This design was run with a modified .lib file in place of the original IHP SG13G2 PDK's. Gate delays, capacitances and power were changed (see the excerpt below), so these are not the results of the original IHP SG13G2. The PDK's .lef, .gds and wire RC files are unchanged.

===== src/rtl/button_pkg.sv =====
// Shared definitions for the push-button conditioner: repeat FSM states,
// default 50 MHz timing constants and a parameter legality check.
package button_pkg;

  typedef enum logic [1:0] {
    ST_IDLE,
    ST_DELAY,
    ST_REPEAT
  } rpt_state_e;

  localparam int unsigned DEF_DEBOUNCE_CYCLES = 1_000_000;   // 20 ms
  localparam int unsigned DEF_REPEAT_DELAY    = 25_000_000;  // 0.5 s
  localparam int unsigned DEF_REPEAT_RATE     = 5_000_000;   // 0.1 s
  localparam int unsigned DEF_CNT_W           = 32;

  // Every interval needs at least two cycles and must fit in the counters.
  function automatic bit params_ok(input longint unsigned debounce,
                                   input longint unsigned delay,
                                   input longint unsigned rate,
                                   input int unsigned     cnt_w);
    longint unsigned max_v;
    max_v = debounce;
    if (delay > max_v) max_v = delay;
    if (rate > max_v) max_v = rate;
    return (debounce >= 2) && (delay >= 2) && (rate >= 2) &&
           (cnt_w >= 1) && (cnt_w < 64) && ((max_v >> cnt_w) == 0);
  endfunction

endpackage


===== src/rtl/button_channel.sv =====
// One button channel: 2-flop synchroniser, debounce filter, registered
// press/release strobes and an auto-repeat timer FSM.
module button_channel
  import button_pkg::*;
#(
  parameter int unsigned DEBOUNCE_CYCLES = DEF_DEBOUNCE_CYCLES,
  parameter int unsigned REPEAT_DELAY    = DEF_REPEAT_DELAY,
  parameter int unsigned REPEAT_RATE     = DEF_REPEAT_RATE,
  parameter int unsigned CNT_W           = DEF_CNT_W
) (
  input  logic clk,
  input  logic rst,
  input  logic btn_n,
  input  logic repeat_en,
  output logic level,
  output logic press,
  output logic release_o,
  output logic rpt
);

  localparam logic [CNT_W-1:0] DB_LAST  = CNT_W'(DEBOUNCE_CYCLES - 1);
  localparam logic [CNT_W-1:0] DLY_LAST = CNT_W'(REPEAT_DELAY - 1);
  localparam logic [CNT_W-1:0] RATE_LAST = CNT_W'(REPEAT_RATE - 1);

  logic             sync1_q, sync2_q;
  logic             s;
  logic [CNT_W-1:0] cnt_q, cnt_d;
  logic [CNT_W-1:0] tmr_q, tmr_d;
  logic             level_q, level_d;
  logic             press_q, press_d;
  logic             release_q, release_d;
  logic             rpt_q, rpt_d;
  rpt_state_e       state_q, state_d;

  assign s = ~sync2_q;

  // NOTE: every flop updates with <= so all of them sample the pre-edge
  // values; synchroniser flops reset to 1 because the pins idle high.
  always_ff @(posedge clk or posedge rst) begin
    if (rst) begin
      sync1_q   <= 1'b1;
      sync2_q   <= 1'b1;
      cnt_q     <= '0;
      tmr_q     <= '0;
      level_q   <= 1'b0;
      press_q   <= 1'b0;
      release_q <= 1'b0;
      rpt_q     <= 1'b0;
      state_q   <= ST_IDLE;
    end else begin
      sync1_q   <= btn_n;
      sync2_q   <= sync1_q;
      cnt_q     <= cnt_d;
      tmr_q     <= tmr_d;
      level_q   <= level_d;
      press_q   <= press_d;
      release_q <= release_d;
      rpt_q     <= rpt_d;
      state_q   <= state_d;
    end
  end

  // NOTE: each always_comb output gets a default first, so no path leaves
  // a signal unassigned and no latch is inferred.
  always_comb begin
    cnt_d   = '0;
    level_d = level_q;
    if (s != level_q) begin
      if (cnt_q == DB_LAST) level_d = s;
      else                  cnt_d   = cnt_q + CNT_W'(1);
    end
    press_d   = level_d & ~level_q;
    release_d = ~level_d & level_q;
  end

  // A falling level wins over a due repeat pulse.
  always_comb begin
    state_d = state_q;
    tmr_d   = tmr_q;
    rpt_d   = 1'b0;
    if (!repeat_en) begin
      state_d = ST_IDLE;
      tmr_d   = '0;
    end else begin
      case (state_q)
        ST_IDLE: begin
          if (press_d) begin
            state_d = ST_DELAY;
            tmr_d   = '0;
          end
        end
        ST_DELAY: begin
          if (release_d) begin
            state_d = ST_IDLE;
            tmr_d   = '0;
          end else if (tmr_q == DLY_LAST) begin
            rpt_d   = 1'b1;
            state_d = ST_REPEAT;
            tmr_d   = '0;
          end else begin
            tmr_d = tmr_q + CNT_W'(1);
          end
        end
        ST_REPEAT: begin
          if (release_d) begin
            state_d = ST_IDLE;
            tmr_d   = '0;
          end else if (tmr_q == RATE_LAST) begin
            rpt_d = 1'b1;
            tmr_d = '0;
          end else begin
            tmr_d = tmr_q + CNT_W'(1);
          end
        end
        default: begin
          state_d = ST_IDLE;
          tmr_d   = '0;
        end
      endcase
    end
  end

  assign level     = level_q;
  assign press     = press_q;
  assign release_o = release_q;
  assign rpt       = rpt_q;

endmodule


===== src/rtl/button_conditioner.sv =====
// Conditions N active-low board buttons into debounced levels and
// single-cycle press/release/auto-repeat strobes.
module button_conditioner
  import button_pkg::*;
#(
  parameter int unsigned N_BUTTONS       = 4,
  parameter int unsigned DEBOUNCE_CYCLES = DEF_DEBOUNCE_CYCLES,
  parameter int unsigned REPEAT_DELAY    = DEF_REPEAT_DELAY,
  parameter int unsigned REPEAT_RATE     = DEF_REPEAT_RATE,
  parameter int unsigned CNT_W           = DEF_CNT_W
) (
  input  logic                 clk,
  input  logic                 rst,
  input  logic [N_BUTTONS-1:0] btn_n,
  input  logic [N_BUTTONS-1:0] repeat_en,
  output logic [N_BUTTONS-1:0] level,
  output logic [N_BUTTONS-1:0] press,
  // "release" is a reserved word, hence the suffix.
  output logic [N_BUTTONS-1:0] release_o,
  output logic [N_BUTTONS-1:0] rpt,
  output logic                 any_pressed
);

  if (!params_ok(64'(DEBOUNCE_CYCLES), 64'(REPEAT_DELAY),
                 64'(REPEAT_RATE), CNT_W)) begin : g_bad_params
    $error("button_conditioner: timing parameters below 2 or too wide for CNT_W");
  end

  for (genvar i = 0; i < N_BUTTONS; i++) begin : g_ch
    button_channel #(
      .DEBOUNCE_CYCLES(DEBOUNCE_CYCLES),
      .REPEAT_DELAY   (REPEAT_DELAY),
      .REPEAT_RATE    (REPEAT_RATE),
      .CNT_W          (CNT_W)
    ) u_channel (
      .clk      (clk),
      .rst      (rst),
      .btn_n    (btn_n[i]),
      .repeat_en(repeat_en[i]),
      .level    (level[i]),
      .press    (press[i]),
      .release_o(release_o[i]),
      .rpt      (rpt[i])
    );
  end

  assign any_pressed = |level;

endmodule


===== config.mk =====
export PLATFORM = ihp-sg13g2
export DESIGN_NAME = button_conditioner
export DESIGN_NICKNAME = d
export VERILOG_FILES = /design/src/rtl/button_pkg.sv /design/src/rtl/button_channel.sv /design/src/rtl/button_conditioner.sv
export SDC_FILE = /design/constraint.sdc
export NUM_CORES = 1
export LEC_CHECK = 0
export BUFFER_PORTS_ARGS = -buffer_cell sg13g2_buf_2
export CAP_MARGIN = 20
export CORE_UTILIZATION = 62
export CTS_CLUSTER_SIZE = 4
export DETAILED_ROUTE_END_ITERATION = 12
export GPL_ROUTABILITY_DRIVEN = 0
export LIB_FILES = /design/modified/sg13g2_stdcell_typ_1p20V_25C.lib
export PLACE_DENSITY = 0.86
export SYNTH_ARGS = -nofsm -noshare
export SYNTH_HDL_FRONTEND = slang
export SYNTH_SLANG_ARGS = --single-unit

===== constraint.sdc =====
create_clock -name clk -period 5.3 [get_ports clk]
set_input_delay 0.265 -clock clk [delete_from_list [all_inputs] [get_ports clk]]
set_output_delay 0.265 -clock clk [all_outputs]
set_load 0.02 [all_outputs]

===== ihp-sg13g2_excerpts/config.mk =====
# Excerpt of ihp-sg13g2/config.mk
# A value set with ?= is a default, which the design's own settings replace.
export DONT_USE_CELLS += \
sg13g2_lgcp_1 \
sg13g2_sighold \
sg13g2_slgcp_1 \
sg13g2_dfrbp_2
export IO_PLACER_V ?= Metal2
export IO_PLACER_H ?= Metal3
export CORE_MARGIN ?= 17.5
export PLACE_DENSITY ?= 0.65
export MIN_ROUTING_LAYER    ?= Metal2
export MAX_ROUTING_LAYER    ?= Metal5

===== ihp-sg13g2_excerpts/tech.lef =====
# Excerpt of ihp-sg13g2/lef/sg13g2_tech.lef
LAYER Metal1
  TYPE ROUTING ;
  DIRECTION HORIZONTAL ;
  PITCH 0.42 ;
  WIDTH 0.16 ;
END Metal1
LAYER Metal2
  TYPE ROUTING ;
  DIRECTION VERTICAL ;
  PITCH 0.48 ;
  WIDTH 0.20 ;
END Metal2
LAYER Metal3
  TYPE ROUTING ;
  DIRECTION HORIZONTAL ;
  PITCH 0.42 ;
  WIDTH 0.20 ;
END Metal3
LAYER Metal4
  TYPE ROUTING ;
  DIRECTION VERTICAL ;
  PITCH 0.48 ;
  WIDTH 0.20 ;
END Metal4
LAYER Metal5
  TYPE ROUTING ;
  DIRECTION HORIZONTAL ;
  PITCH 0.42 ;
  WIDTH 0.20 ;
END Metal5
# Excerpt of ihp-sg13g2/lef/sg13g2_stdcell.lef
SITE CoreSite
  CLASS CORE ;
  SIZE 0.48 BY 3.78 ;
END CoreSite

===== ihp-sg13g2_excerpts/setRC.tcl =====
# Excerpt of ihp-sg13g2/setRC.tcl
# Resistance in kohm and capacitance in pF, per um of wire. Final timing uses extracted values instead.
set_layer_rc -layer Metal2 -resistance 2.53519E-03 -capacitance 1.69121E-04
set_layer_rc -layer Metal3 -resistance 1.54329E-03 -capacitance 1.82832E-04
set_layer_rc -layer Metal4 -resistance 6.31424E-04 -capacitance 1.66454E-04
set_layer_rc -layer Metal5 -resistance 6.84051E-04 -capacitance 8.57431E-05
set_wire_rc -signal -resistance 2.07259E-03 -capacitance 1.73072E-04
set_wire_rc -clock -resistance 2.48603E-03 -capacitance 1.44812E-04

===== ihp-sg13g2_excerpts/modified/cells.lib =====
/* modified .lib: these are not the original PDK's values */
/* Excerpt of the modified library that the flow read. Cells: for some kinds of gate, the type with
   the most total area after synthesis of the first run. It also covers part of the worst setup path
   after layout of the first run. Delay tables are given for some arcs of that path, cut to the rows
   and columns near its slews and loads. Of an arc's conditions, only those that set its delay on
   the path are kept. The other tables are samples, cut to their first index points. Everything else
   is left out. */
/* /design/modified/sg13g2_stdcell_typ_1p20V_25C.lib (modified) */
library (sg13g2_stdcell_typ_1p20V_25C) {
  delay_model : table_lookup;
  capacitive_load_unit (1,pf);
  leakage_power_unit : "1pW";
  time_unit : "1ns";
  voltage_unit : "1V";
  nom_voltage : 1.2;
  power_lut_template (POWER_7x7ds1) {
    variable_1 : input_transition_time;
    variable_2 : total_output_net_capacitance;
  }
  lu_table_template (TIMING_DELAY_7x7ds1) {
    variable_1 : input_net_transition;
    variable_2 : total_output_net_capacitance;
  }
  power_lut_template (passive_POWER_7x1ds1) {
    variable_1 : input_transition_time;
  }
  cell (sg13g2_a21o_1) {
    area : 12.7008;
    pin (X) {
      direction : "output";
      function : "((A1*A2)+B1)";
      timing () {
        related_pin : "B1";
        timing_sense : positive_unate;
        timing_type : combinational;
        when : "(A1 * !A2)";
        cell_rise (TIMING_DELAY_7x7ds1) {
          index_1 ("0.0966, 0.174");
          index_2 ("0.001, 0.0234");
          values ( \
            "0.0495607, 0.0882343", \
            "0.061674, 0.101678" \
          );
        }
      }
    }
    pin (A1) {
      direction : "input";
      capacitance : 0.00182078;
    }
    pin (A2) {
      direction : "input";
      capacitance : 0.00188092;
    }
    pin (B1) {
      direction : "input";
      capacitance : 0.00176319;
    }
  }
  cell (sg13g2_a21oi_1) {
    area : 9.072;
    cell_leakage_power : 57.2385;
    pin (Y) {
      direction : "output";
      function : "!((A1*A2)+B1)";
    }
    pin (A1) {
      direction : "input";
      capacitance : 0.00201933;
    }
    pin (A2) {
      direction : "input";
      capacitance : 0.00204316;
    }
    pin (B1) {
      direction : "input";
      capacitance : 0.00192845;
    }
  }
  cell (sg13g2_and4_1) {
    area : 14.5152;
    cell_leakage_power : 136.718;
    pin (X) {
      direction : "output";
      function : "(A*B*C*D)";
      timing () {
        related_pin : "A";
        timing_sense : positive_unate;
        timing_type : combinational;
        cell_rise (TIMING_DELAY_7x7ds1) {
          index_1 ("0.0186, 0.0966");
          index_2 ("0.001, 0.0234");
          values ( \
            "0.0625807, 0.108158", \
            "0.079123, 0.125077" \
          );
        }
      }
    }
    pin (A) {
      direction : "input";
      capacitance : 0.00170623;
    }
    pin (B) {
      direction : "input";
      capacitance : 0.00179697;
    }
    pin (C) {
      direction : "input";
      capacitance : 0.00179366;
    }
    pin (D) {
      direction : "input";
      capacitance : 0.00179939;
    }
  }
  cell (sg13g2_buf_1) {
    area : 7.2576;
    cell_leakage_power : 81.6346;
    pin (X) {
      direction : "output";
      function : "A";
      timing () {
        related_pin : "A";
        timing_sense : positive_unate;
        timing_type : combinational;
        cell_rise (TIMING_DELAY_7x7ds1) {
          index_1 ("0.0186, 0.0966, 0.174");
          index_2 ("0.001, 0.0234, 0.039");
          values ( \
            "0.0422458, 0.0980178, 0.135057", \
            "0.0705282, 0.126844, 0.163944", \
            "0.0882198, 0.145162, 0.182192" \
          );
        }
      }
    }
    pin (A) {
      direction : "input";
      capacitance : 0.00149384;
    }
  }
  cell (sg13g2_dfrbpq_1) {
    area : 48.9888;
    cell_leakage_power : 464.57;
    pin (Q) {
      direction : "output";
      function : "IQ";
      timing () {
        related_pin : "CLK";
        timing_sense : non_unate;
        timing_type : rising_edge;
        cell_rise (TIMING_DELAY_7x7ds1) {
          index_1 ("0.0186, 0.0966");
          index_2 ("0.001, 0.0234, 0.039");
          values ( \
            "0.143807, 0.203832, 0.243682", \
            "0.178372, 0.238926, 0.278883" \
          );
        }
      }
    }
    pin (CLK) {
      direction : "input";
      capacitance : 0.00276968;
      internal_power () {
        rise_power (passive_POWER_7x1ds1) {
          index_1 ("0.0186, 0.0966, 0.174");
          values ( \
            "0.00762229, 0.00735574, 0.00737396" \
          );
        }
      }
    }
    pin (D) {
      direction : "input";
      capacitance : 0.00141962;
    }
    pin (RESET_B) {
      direction : "input";
      capacitance : 0.00508666;
    }
    ff (IQ,IQN) {
      clear : "RESET_B'";
      clocked_on : "CLK";
      next_state : "D";
    }
  }
  cell (sg13g2_inv_1) {
    area : 5.4432;
    cell_leakage_power : 40.322;
    pin (Y) {
      direction : "output";
      function : "!(A)";
      timing () {
        related_pin : "A";
        timing_sense : negative_unate;
        timing_type : combinational;
        cell_rise (TIMING_DELAY_7x7ds1) {
          index_1 ("0.0186, 0.0966");
          index_2 ("0.001, 0.0234");
          values ( \
            "0.0146009, 0.0602768", \
            "0.0282817, 0.0904391" \
          );
        }
      }
    }
    pin (A) {
      direction : "input";
      capacitance : 0.00215059;
    }
  }
  cell (sg13g2_mux2_1) {
    area : 18.144;
    cell_leakage_power : 142.877;
    pin (X) {
      direction : "output";
      function : "(!S*A0)+(S*A1)";
      timing () {
        related_pin : "A0";
        timing_sense : positive_unate;
        timing_type : combinational;
        cell_rise (TIMING_DELAY_7x7ds1) {
          index_1 ("0.0186, 0.0966, 0.174");
          index_2 ("0.001, 0.0234, 0.039");
          values ( \
            "0.0692086, 0.131073, 0.169959", \
            "0.100319, 0.162475, 0.201445", \
            "0.121489, 0.184428, 0.223523" \
          );
        }
      }
    }
    pin (A0) {
      direction : "input";
      capacitance : 0.00183516;
    }
    pin (A1) {
      direction : "input";
      capacitance : 0.00190384;
    }
    pin (S) {
      direction : "input";
      capacitance : 0.0033332;
    }
  }
  cell (sg13g2_nand2_1) {
    area : 7.2576;
    cell_leakage_power : 52.8096;
    pin (Y) {
      direction : "output";
      function : "!(A*B)";
    }
    pin (A) {
      direction : "input";
      capacitance : 0.00210673;
    }
    pin (B) {
      direction : "input";
      capacitance : 0.00217403;
    }
  }
  cell (sg13g2_nand3_1) {
    area : 9.072;
    pin (Y) {
      direction : "output";
      function : "!(A*B*C)";
      timing () {
        related_pin : "C";
        timing_sense : negative_unate;
        timing_type : combinational;
        cell_fall (TIMING_DELAY_7x7ds1) {
          index_1 ("0.0966, 0.174, 0.3294, 0.6408");
          index_2 ("0.001, 0.0234");
          values ( \
            "0.0804061, 0.21705", \
            "0.0968923, 0.242678", \
            "0.119552, 0.286566", \
            "0.149117, 0.359259" \
          );
        }
      }
    }
    pin (A) {
      direction : "input";
      capacitance : 0.00210223;
    }
    pin (B) {
      direction : "input";
      capacitance : 0.00219693;
    }
    pin (C) {
      direction : "input";
      capacitance : 0.00217479;
    }
  }
  cell (sg13g2_nand4_1) {
    area : 10.8864;
    pin (Y) {
      direction : "output";
      function : "!(A*B*C*D)";
      timing () {
        related_pin : "A";
        timing_sense : negative_unate;
        timing_type : combinational;
        cell_fall (TIMING_DELAY_7x7ds1) {
          index_1 ("0.0966, 0.174, 0.3294");
          index_2 ("0.001, 0.0234, 0.039");
          values ( \
            "0.0807853, 0.261416, 0.380691", \
            "0.0986519, 0.293663, 0.413689", \
            "0.124223, 0.351939, 0.477936" \
          );
        }
      }
      timing () {
        related_pin : "D";
        timing_sense : negative_unate;
        timing_type : combinational;
        cell_fall (TIMING_DELAY_7x7ds1) {
          index_1 ("0.0966, 0.174, 0.3294");
          index_2 ("0.001, 0.0234");
          values ( \
            "0.10553, 0.281285", \
            "0.122705, 0.304033", \
            "0.147915, 0.343395" \
          );
        }
      }
    }
    pin (A) {
      direction : "input";
      capacitance : 0.00209585;
    }
    pin (B) {
      direction : "input";
      capacitance : 0.00219755;
    }
    pin (C) {
      direction : "input";
      capacitance : 0.00221122;
    }
    pin (D) {
      direction : "input";
      capacitance : 0.00218952;
    }
  }
  cell (sg13g2_nor2_1) {
    area : 7.2576;
    cell_leakage_power : 42.291;
    pin (Y) {
      direction : "output";
      function : "!(A+B)";
      internal_power () {
        related_pin : "B";
        rise_power (POWER_7x7ds1) {
          index_1 ("0.0186, 0.0966, 0.174");
          index_2 ("0.001, 0.0234");
          values ( \
            "0.00145998, 0.00173305", \
            "0.00140546, 0.0015675", \
            "0.00150617, 0.00155305" \
          );
        }
      }
    }
    pin (A) {
      direction : "input";
      capacitance : 0.00246295;
    }
    pin (B) {
      direction : "input";
      capacitance : 0.00236444;
    }
  }
  cell (sg13g2_nor3_2) {
    area : 16.3296;
    pin (Y) {
      direction : "output";
      function : "!(A+B+C)";
      timing () {
        related_pin : "B";
        timing_sense : negative_unate;
        timing_type : combinational;
        cell_rise (TIMING_DELAY_7x7ds1) {
          index_1 ("0.0966, 0.174, 0.3294");
          index_2 ("0.001, 0.0468");
          values ( \
            "0.0865663, 0.289533", \
            "0.100691, 0.314935", \
            "0.118162, 0.363436" \
          );
        }
      }
    }
    pin (A) {
      direction : "input";
      capacitance : 0.00466535;
    }
    pin (B) {
      direction : "input";
      capacitance : 0.00465896;
    }
    pin (C) {
      direction : "input";
      capacitance : 0.0045132;
    }
  }
  cell (sg13g2_o21ai_1) {
    area : 9.072;
    cell_leakage_power : 120.308;
    pin (Y) {
      direction : "output";
      function : "!((A1+A2)*B1)";
      timing () {
        related_pin : "A1";
        timing_sense : negative_unate;
        timing_type : combinational;
        cell_rise (TIMING_DELAY_7x7ds1) {
          index_1 ("0.0186, 0.0966, 0.174");
          index_2 ("0.001, 0.0234, 0.039");
          values ( \
            "0.0347576, 0.116286, 0.172112", \
            "0.0495811, 0.133137, 0.189109", \
            "0.0592197, 0.147558, 0.203735" \
          );
        }
      }
    }
    pin (A1) {
      direction : "input";
      capacitance : 0.00300068;
    }
    pin (A2) {
      direction : "input";
      capacitance : 0.00297313;
    }
    pin (B1) {
      direction : "input";
      capacitance : 0.00285657;
    }
  }
  cell (sg13g2_or4_1) {
    area : 14.5152;
    cell_leakage_power : 73.2243;
    pin (X) {
      direction : "output";
      function : "(A+B+C+D)";
      timing () {
        related_pin : "A";
        timing_sense : positive_unate;
        timing_type : combinational;
        cell_rise (TIMING_DELAY_7x7ds1) {
          index_1 ("0.0186, 0.0966");
          index_2 ("0.001, 0.0234");
          values ( \
            "0.0533645, 0.108381", \
            "0.0873977, 0.142293" \
          );
        }
      }
    }
    pin (A) {
      direction : "input";
      capacitance : 0.00207028;
    }
    pin (B) {
      direction : "input";
      capacitance : 0.00199772;
    }
    pin (C) {
      direction : "input";
      capacitance : 0.00197151;
    }
    pin (D) {
      direction : "input";
      capacitance : 0.00190583;
    }
  }
  cell (sg13g2_xor2_1) {
    area : 14.5152;
    cell_leakage_power : 127.524;
    pin (X) {
      direction : "output";
      function : "(A^B)";
      timing () {
        related_pin : "A";
        timing_sense : non_unate;
        timing_type : combinational;
        cell_rise (TIMING_DELAY_7x7ds1) {
          index_1 ("0.0186, 0.0966, 0.174");
          index_2 ("0.001, 0.0234");
          values ( \
            "0.0463937, 0.150627", \
            "0.0689983, 0.176776", \
            "0.0828315, 0.198788" \
          );
        }
      }
      internal_power () {
        related_pin : "B";
        rise_power (POWER_7x7ds1) {
          index_1 ("0.0186, 0.0966");
          index_2 ("0.001, 0.0234");
          values ( \
            "0.00593724, 0.0055874", \
            "0.00535498, 0.0053086" \
          );
        }
      }
    }
    pin (A) {
      direction : "input";
      capacitance : 0.00459622;
    }
    pin (B) {
      direction : "input";
      capacitance : 0.00410849;
    }
  }
}

The following results are with the modified .lib, not the original.
Cells and area after synthesis of the first run, for the excerpt's cell types --
Cells by type:
- dfrbpq_1 | number 288, area 14108.8 µm²
- nor2_1 | number 251, area 1821.7 µm²
- xor2_1 | number 117, area 1698.3 µm²
- buf_1 | number 196, area 1422.5 µm²
- nand2_1 | number 142, area 1030.6 µm²
- nand4_1 | number 81, area 881.8 µm²
- nand3_1 | number 94, area 852.8 µm²
- o21ai_1 | number 76, area 689.5 µm²
- and4_1 | number 36, area 522.5 µm²
- a21oi_1 | number 53, area 480.8 µm²
- inv_1 | number 59, area 321.1 µm²
- a21o_1 | number 19, area 241.3 µm²
- or4_1 | number 13, area 188.7 µm²
- nor3_2 | number 4, area 65.3 µm²
- mux2_1 | number 2, area 36.3 µm²
- other types (19) | number 375, area 4432.5 µm²
- total | number 1806, area 28794.5 µm²

Worst setup path after layout of the first run, arc by arc --
Extracted parasitics: loads include the wires, and delays are computed at the effective capacitance, not at the whole load.
Launch: path kind reg-to-reg, launch clock arrival 0.2822 ns
Arc by arc:
- dfrbpq_1 | timing arc CLK->Q, edge in and out rise->rise, input wire delay 0.0000 ns, slew at the input 0.0164 ns, fanout 7, load capacitance 0.0274 pF, arc delay 0.2129 ns
- nand4_1 | timing arc A->Y, edge in and out rise->fall, input wire delay 0.0005 ns, slew at the input 0.1076 ns, fanout 5, load capacitance 0.0225 pF, arc delay 0.2583 ns
- nor3_2 | timing arc B->Y, edge in and out fall->rise, input wire delay 0.0002 ns, slew at the input 0.2660 ns, fanout 3, load capacitance 0.0110 pF, arc delay 0.1618 ns
- nand4_1 | timing arc D->Y, edge in and out rise->fall, input wire delay 0.0001 ns, slew at the input 0.1232 ns, fanout 5, load capacitance 0.0200 pF, arc delay 0.2623 ns
- nor4_2 | timing arc D->Y, edge in and out fall->rise, input wire delay 0.0003 ns, slew at the input 0.2418 ns, fanout 5, load capacitance 0.0174 pF, arc delay 0.2172 ns
- nand3_1 | timing arc C->Y, edge in and out rise->fall, input wire delay 0.0001 ns, slew at the input 0.2128 ns, fanout 3, load capacitance 0.0126 pF, arc delay 0.1808 ns
- nor4_2 | timing arc D->Y, edge in and out fall->rise, input wire delay 0.0001 ns, slew at the input 0.1325 ns, fanout 1, load capacitance 0.0055 pF, arc delay 0.1189 ns
- a21o_1 | timing arc B1->X, edge in and out rise->rise, input wire delay 0.0001 ns, slew at the input 0.1155 ns, fanout 1, load capacitance 0.0022 pF, arc delay 0.0545 ns
End of the path: arrival 1.7504 ns, required time 5.4746 ns, path slack 3.7241 ns

The following results are with the modified .lib, not the original.
==> results of run 1 <==
cell type report:
| class | instances | area (um2) | share of cell area [%] |
|---|---|---|---|
| Clock buffer | 97 | 4380 | 13.8 |
| Inverter | 59 | 321 | 1.01 |
| Multi-Input combinational cell | 1201 | 12100 | 38.1 |
| Sequential cell | 288 | 14100 | 44.4 |
| Timing Repair Buffer | 113 | 867 | 2.73 |
sequential cells by signal, summed over array words and instances, names as in the netlist:
name and cells:
g_ch.u_channel.sync2_q 4, g_ch.u_channel.sync1_q 4, g_ch.u_channel.level 4, g_ch.u_channel.tmr_q 128, g_ch.u_channel.rpt 4, g_ch.u_channel.cnt_q 128
g_ch.u_channel.release_o 4, g_ch.u_channel.state_q 8, g_ch.u_channel.press 4
routing by layer:
metal	GRT usage (%)	wire [um]	up-vias
Metal4	0.575	2890	17
Metal3	13.6	18200	525
Metal2	27.4	26100	5726
Metal1	-	-	6047
Metal5	0	54	-
how the worst max path moves through the flow:
| stage | from | end | cells after the start |
|---|---|---|---|
| after CTS | g_ch[3].u_channel.cnt_q[23]$_DFF_PP0_ | g_ch[3].u_channel.tmr_q[2]$_DFFE_PP0P_ | 7 |
| after global routing | g_ch[1].u_channel.tmr_q[8]$_DFFE_PP0P_ | g_ch[1].u_channel.tmr_q[29]$_DFFE_PP0P_ | 7 |
| after floorplan | rst | g_ch[0].u_channel.cnt_q[0]$_DFF_PP0_ | 1 |
| after global placement | rst | g_ch[0].u_channel.release_o$_DFF_PP0_ | 8 |
| final | g_ch[1].u_channel.tmr_q[7]$_DFFE_PP0P_ | g_ch[1].u_channel.tmr_q[29]$_DFFE_PP0P_ | 7 |
| after detailed placement | rst | g_ch[0].u_channel.rpt$_DFF_PP0_ | 8 |
cell families after synthesis:
family                 Yosys count  share of synthesized area, %
AND/OR/NAND/NOR                847                          26.8
flip-flops                     288                          49.0
multiplexers                     2                         0.126
AO/OA/AOI/OAI                  153                          5.13
XOR/XNOR                       199                          10.0
buffers and inverters          317                          8.91
cells in the final DEF, fill, tap and decap left out, types with 16 or more instances in the layout:
cell / n
buf_2: 26
or2_1: 16
nand3_1: 94
xor2_1: 117
and4_1: 36
and2_1: 37
a21o_1: 19
nand4_1: 81
xnor2_1: 82
dfrbpq_1: 288
a21oi_1: 53
buf_16: 96
nor2_1: 251
nor4_1: 49
nand2_1: 142
nand2b_1: 25
buf_1: 87
nor3_1: 46
o21ai_1: 76
inv_1: 59
where the power goes:
group | switching (mW) | internal [mW]
Combinational | 0.0772 | 0.0294
Sequential | 0.0127 | 2.05
Clock | 0.767 | 3.03
==> summary.txt, run 1 <==
Worst hold path
  – Worst hold start: btn_n[2]
  – Worst Hold End: g_ch[2].u_channel.sync1_q$_DFF_PP1_
  – Worst hold path class: in -> reg
  – Hold path depth: 2

Timing
  – Max-fanout violation count: 1
  – Skew final: 0.00655 ns
  – Hold slack final: 0.0687 ns
  – Final Hold Fails: 0
  – Least-Margin Pin Slew: 0.390 ns
  – Tmin final: 1.58 ns
  – Setup TNS Final: 0 ns
  – Slew Viols, Final: 0
  – Final worst slack: 3.72 ns
  – Max_slew headroom: 84.5%
  – RSZ-0062 raised after global routing: no
  – Fin crit share: 29.7%
  – Fmax: 635 MHz
  – # setup viols final: 0

Logic synthesis
  – Average size of a mapped cell: 15.9 um2
  – Most frequent cells after synthesis: 288 x dfrbpq_1, 251 x nor2_1, 196 x buf_1
  – Mapped Cells: 1806
  – Post-synth top flop: dfrbpq_1
  – Netlist cell types: 34
  – Area contributors post-synth: dfrbpq_1 49%, nor2_1 6.3%, xor2_1 5.9%
  – Synth top area share: 49.0%
  – Count leader, synth: dfrbpq_1
  – Sequential fraction of the synthesis area: 49.0%
  – #FFs+latches synth: 288
  – Cell area after synthesis: 0.0288 mm2
  – Synth warnings: 1
  – Syn nets: 1816
  – Post-synth top area cell: dfrbpq_1

Global route
  – Initial antenna violation count: 0
  – GRT Total Usage: 10.0%
  – Global route overflow: 0
  – First-pass GRT wire length: 77000 um
  – Vias in the first global route: 12000
  – Largest net degree at the start of global routing: 17

Route
  – Detailed router's first-iteration violation count: 1202
  – Drt drc: 0
  – DRT antenna net count: 0
  – Avg WL per Cell: 26.9 um
  – Vias: 12300
  – Pre-Repair DR Iteration Count: 5
  – Vias per cell: 7.01
  – DRT Wirelength: 47200 um

Cells and area
  – Layout cell share with drive strength beyond 1: 8.13%
  – Area Overhead vs Synth: 10.4%
  – # fillers: 1834
  – Final Instance Count excl. Fillers: 1758
  – Post-route cell area: 0.0318 mm2
  – Final design utilization: 69.9%
  – Nets: 1762
  – Antenna cells: 0

Clock tree
  – Maximum root-to-sink buffer count: 3
  – Post-CTS Setup Repair Bufs: 0
  – CTS H-tree lvls: 4
  – Root buffer cell: buf_8
  – Hold_buf cts: 0
  – Post-CTS Resized: 0
  – CTS Sinks: 288
  – Clock latency at the later pin of the worst-skew pair: 0.28 ns
  – TritonCTS clock tree: built
  – Clock transition at path regs: 0.02 ns
  – CTS buffer count: 89

Worst setup path
  – Cell Chain, Critical Path: nand4_1 > nor3_2 > nand4_1 > nor4_2 > nand3_1 > nor4_2 > a21o_1
  – Slowest stage cell, crit path: nand4_1
  – Crit path buf inv count: 0
  – Worst path arrival time: 1.75 ns
  – CP Launch Type: flop
  – CP max FO: 7
  – Reg2reg end: g_ch[1].u_channel.tmr_q[29]$_DFFE_PP0P_
  – Crit-path max cell delay: 0.26 ns
  – Cell family with most CP delay: simple AND/OR/NAND/NOR gates
  – Worst r2r src: g_ch[1].u_channel.tmr_q[7]$_DFFE_PP0P_
  – Reg2reg setup slack: 3.72 ns
  – Setup Crit Path Kind: reg -> reg
  – Path depth of the worst reg2reg path: 7
  – Critical path data required time: 5.47 ns
  – CP Capture Type: flop

Pwr
  – Static leakage: 854 nW
  – Worst IR Drop VDD: 3540 uV
  – PwrDens: 188 mW/mm2
  – Pwr Total: 5.96 mW

Floorplan
  – Core Rows: 56
  – Height of the die: 251 um
  – Starting Density: 63.3%
  – Die ar.: 0.0628 mm2
  – Die X-Extent: 251 um
  – # Taps: 0
  – Core Box Area: 0.0455 mm2
  – Boundary Pins: 27

Placement
  – Setup WS pre-CTS: 3.55 ns
  – DP HPWL: 30200 um
  – Inst Count DP: 1661
  – IO Port Bufs: 26
  – Area after DPL: 0.0274 mm2

Flow run
  – # Max-Cap Violations: 0

Outcome
  – Failing checks: fanout limit
  – Status: finished, violations left
Note: power is estimated with default switching activity, not from simulation.
==> inputs of run 2 (changes only) <==
clock period = 1.5 ns   (was 5.3 ns; I/O delays follow)
The following results are with the modified .lib, not the original.
==> run 2 against run 1 <==
  * The flow still finishes with violations (fanout limit)
  * Non-clock buffer count is 44 higher
  * Die area stayed put
  * Sequential share of layout area is 0.62 points lower
  * Critical endpoint is now g_ch[0].u_channel.tmr_q[20]$_DFFE_PP0P_
==> summary.txt, run 2 (same netlist as run 1, synthesis figures left out) <==
Outcome
  – Status: finished, violations left
  – Failing checks: fanout limit

Cells and area
  – Antenna cells: 0 (unchanged)
  – Most common cell after layout, fill and taps aside: dfrbpq_1
  – Biggest regs: g_ch.u_channel.cnt_q x128, g_ch.u_channel.tmr_q x128, g_ch.u_channel.state_q x8
  – Layout cell share with drive strength beyond 1: 8.66% (+0.52 points)
  – Final design utilization: 70.8% (+0.99 points)
  – Area Overhead vs Synth: 12.0%
  – Post-route cell area: 0.0322 mm2 (+1.4%)
  – Commonest non-fill, non-tap cells in the layout: 288 x dfrbpq_1, 250 x nor2_1, 141 x nand2_1
  – Nets: 1806 (+2.5%)
  – Final Instance Count excl. Fillers: 1802 (+2.5%)

Clock tree
  – CTS Sinks: 288 (unchanged)
  – TritonCTS clock tree: built
  – Clock latency at the later pin of the worst-skew pair: 0.28 ns (about the same)
  – CTS H-tree lvls: 4 (unchanged)
  – Clock transition at path regs: 0.02 ns (about the same)
  – Maximum root-to-sink buffer count: 3 (unchanged)
  – Root buffer cell: buf_8
  – CTS buffer count: 89 (unchanged)

Global route
  – Global route overflow: 0 (unchanged)
  – GRT Total Usage: 10.5% (+0.51 points)
  – Initial antenna violation count: 0 (unchanged)
  – First-pass GRT wire length: 80600 um (+4.6%)
  – Largest net degree at the start of global routing: 17 (unchanged)
  – Vias in the first global route: 12300 (+3.0%)

Placement
  – DP HPWL: 31200 um (+3.0%)
  – IO Port Bufs: 26 (unchanged)
  – Inst Count DP: 1679 (+1.1%)
  – Area after DPL: 0.0276 mm2 (+0.50%)

Floorplan
  – Die ar.: 0.0628 mm2 (unchanged)
  – Boundary Pins: 27 (unchanged)
  – Die X-Extent: 251 um (unchanged)
  – Height of the die: 251 um (unchanged)
  – Core Rows: 56 (unchanged)
  – # Taps: 0 (unchanged)
  – Starting Density: 63.3% (unchanged)
  – Core Box Area: 0.0455 mm2 (unchanged)

Pwr
  – Static leakage: 837 nW (-2.0%)
  – Worst IR Drop VDD: 15800 uV (+350%)
  – Pwr Total: 21.1 mW (+250%)
  – PwrDens: 654 mW/mm2 (+250%)

Route
  – Vias per cell: 7.08 (+1.0%)
  – Drt drc: 0 (unchanged)
  – Pre-Repair DR Iteration Count: 7 (+2)
  – Vias: 12800 (+3.6%)
  – Detailed router's first-iteration violation count: 1010 (-16%)
  – Avg WL per Cell: 27.8 um (+3.5%)
  – DRT Wirelength: 50100 um (+6.1%)
  – DRT antenna net count: 0 (unchanged)

Worst setup path
  – Critical path data required time: 1.66 ns (-3.81 ns)
  – Cell family with most CP delay: simple AND/OR/NAND/NOR gates
  – Crit path buf inv count: 2 (+2)
  – Crit-path max cell delay: 0.19 ns (-0.07 ns)
  – CP max FO: 8 (+1)
  – Cell Chain, Critical Path: nor4_1 > nand4_1 > buf_1 > nor2_2 > a21o_1 > buf_2 > nand4_1 > xor2_1 > nor2_1
  – Setup Crit Path Kind: reg -> reg
  – Worst path arrival time: 1.62 ns (-0.13 ns)
  – CP Capture Type: flop
  – Cell repeated most along the worst path: nand4_1
  – Slowest stage cell, crit path: dfrbpq_1
  – CP Launch Type: flop

Timing
  – Final Hold Fails: 0 (unchanged)
  – Max_slew headroom: 86.2% (+1.8 points)
  – Least-Margin Pin Slew: 0.345 ns (-0.0443 ns)
  – Tmin final: 1.46 ns (-0.118 ns)
  – Max-fanout violation count: 1 (unchanged)
  – Slew Viols, Final: 0 (unchanged)
  – Fmax: 686 MHz (+8.1%)
  – Fin crit share: 97.2% (+67 points)
  – Skew final: 0.0104 ns (+0.00387 ns)
  – # setup viols final: 0 (unchanged)

Worst hold path
  – Worst hold path class: in -> async

Flow run
  – # Max-Cap Violations: 0 (unchanged)
==> run 2: cell count changes in the layout (fill, tap and decap cells not counted), sizes merged <==
cell | before | now
buf | 210 | 246
dlygate4sd3 | 0 | 8
==> run 2: cell type report <==
cell class	instances	area (um2)
inverters	59	327
clock buffers	97	4380
multi-input cells	1201	12200
flip-flops and latches	288	14100
repair buffers	157	1270
fillers	1805	13300
==> run 2: worst reg2reg max path: cells and delay by family, from the launching register on <==
family | cells | stage delay (ns)
compound gates | 1 | 0.13
xor+xnor | 1 | 0.12
buf+inv | 2 | 0.21
flops | 1 | 0.19
simple gates | 5 | 0.68
==> run 2: routing by layer <==
metal / part of all wire [%] / track usage (%) / routed length (um)
Metal4: 6.6 / 0.402 / 3320
Metal5: 0.18 / 0 / 90
Metal3: 39 / 14.4 / 19600
Metal2: 54 / 28.8 / 27000
==> run 2: metrics by stage <==
stage	hold WS (ns)	worst slack, ns	setup TNS, ns
3_3_place_gp	0.164	0.192	0
2_1_floorplan	0.118	0.286	0
3_5_place_dp	0.164	0.107	0
6_report	0.130	0.0424	0
5_1_grt	0.123	-0.0455	-0.111
4_1_cts	0.113	0.0540	0
==> run 2: where the power goes <==
group	switching, mW	internal [mW]
registers	0.0453	7.25
logic	0.282	0.125
clock network	2.69	10.7
==> run 2: repair_timing <==
action | 4_1_cts | 5_1_grt
hold buffers | 8 | 0
setup buffers | 0 | 18
endpoints found under the hold margin | 17 | 0
resized for setup | 0 | 6
setup endpoints to repair | 0 | 54
==> run 2: final timing paths <==
path / from / to / slack (ns) / depth (start not counted)
worst max-delay path: g_ch[0].u_channel.cnt_q[8]$_DFF_PP0_ / g_ch[0].u_channel.tmr_q[20]$_DFFE_PP0P_ / 0.04 / 9
worst min-delay path: rst / g_ch[3].u_channel.tmr_q[25]$_DFFE_PP0P_ / 0.13 / 3
worst max register to register: g_ch[0].u_channel.cnt_q[8]$_DFF_PP0_ / g_ch[0].u_channel.tmr_q[20]$_DFFE_PP0P_ / 0.04 / 9
worst min register to register: g_ch[3].u_channel.sync1_q$_DFF_PP1_ / g_ch[3].u_channel.sync2_q$_DFF_PP1_ / 0.18 / 0
max in group asynchronous: rst / g_ch[1].u_channel.sync2_q$_DFF_PP1_ / 0.87 / 5
min in group clk: g_ch[3].u_channel.sync1_q$_DFF_PP1_ / g_ch[3].u_channel.sync2_q$_DFF_PP1_ / 0.18 / 0
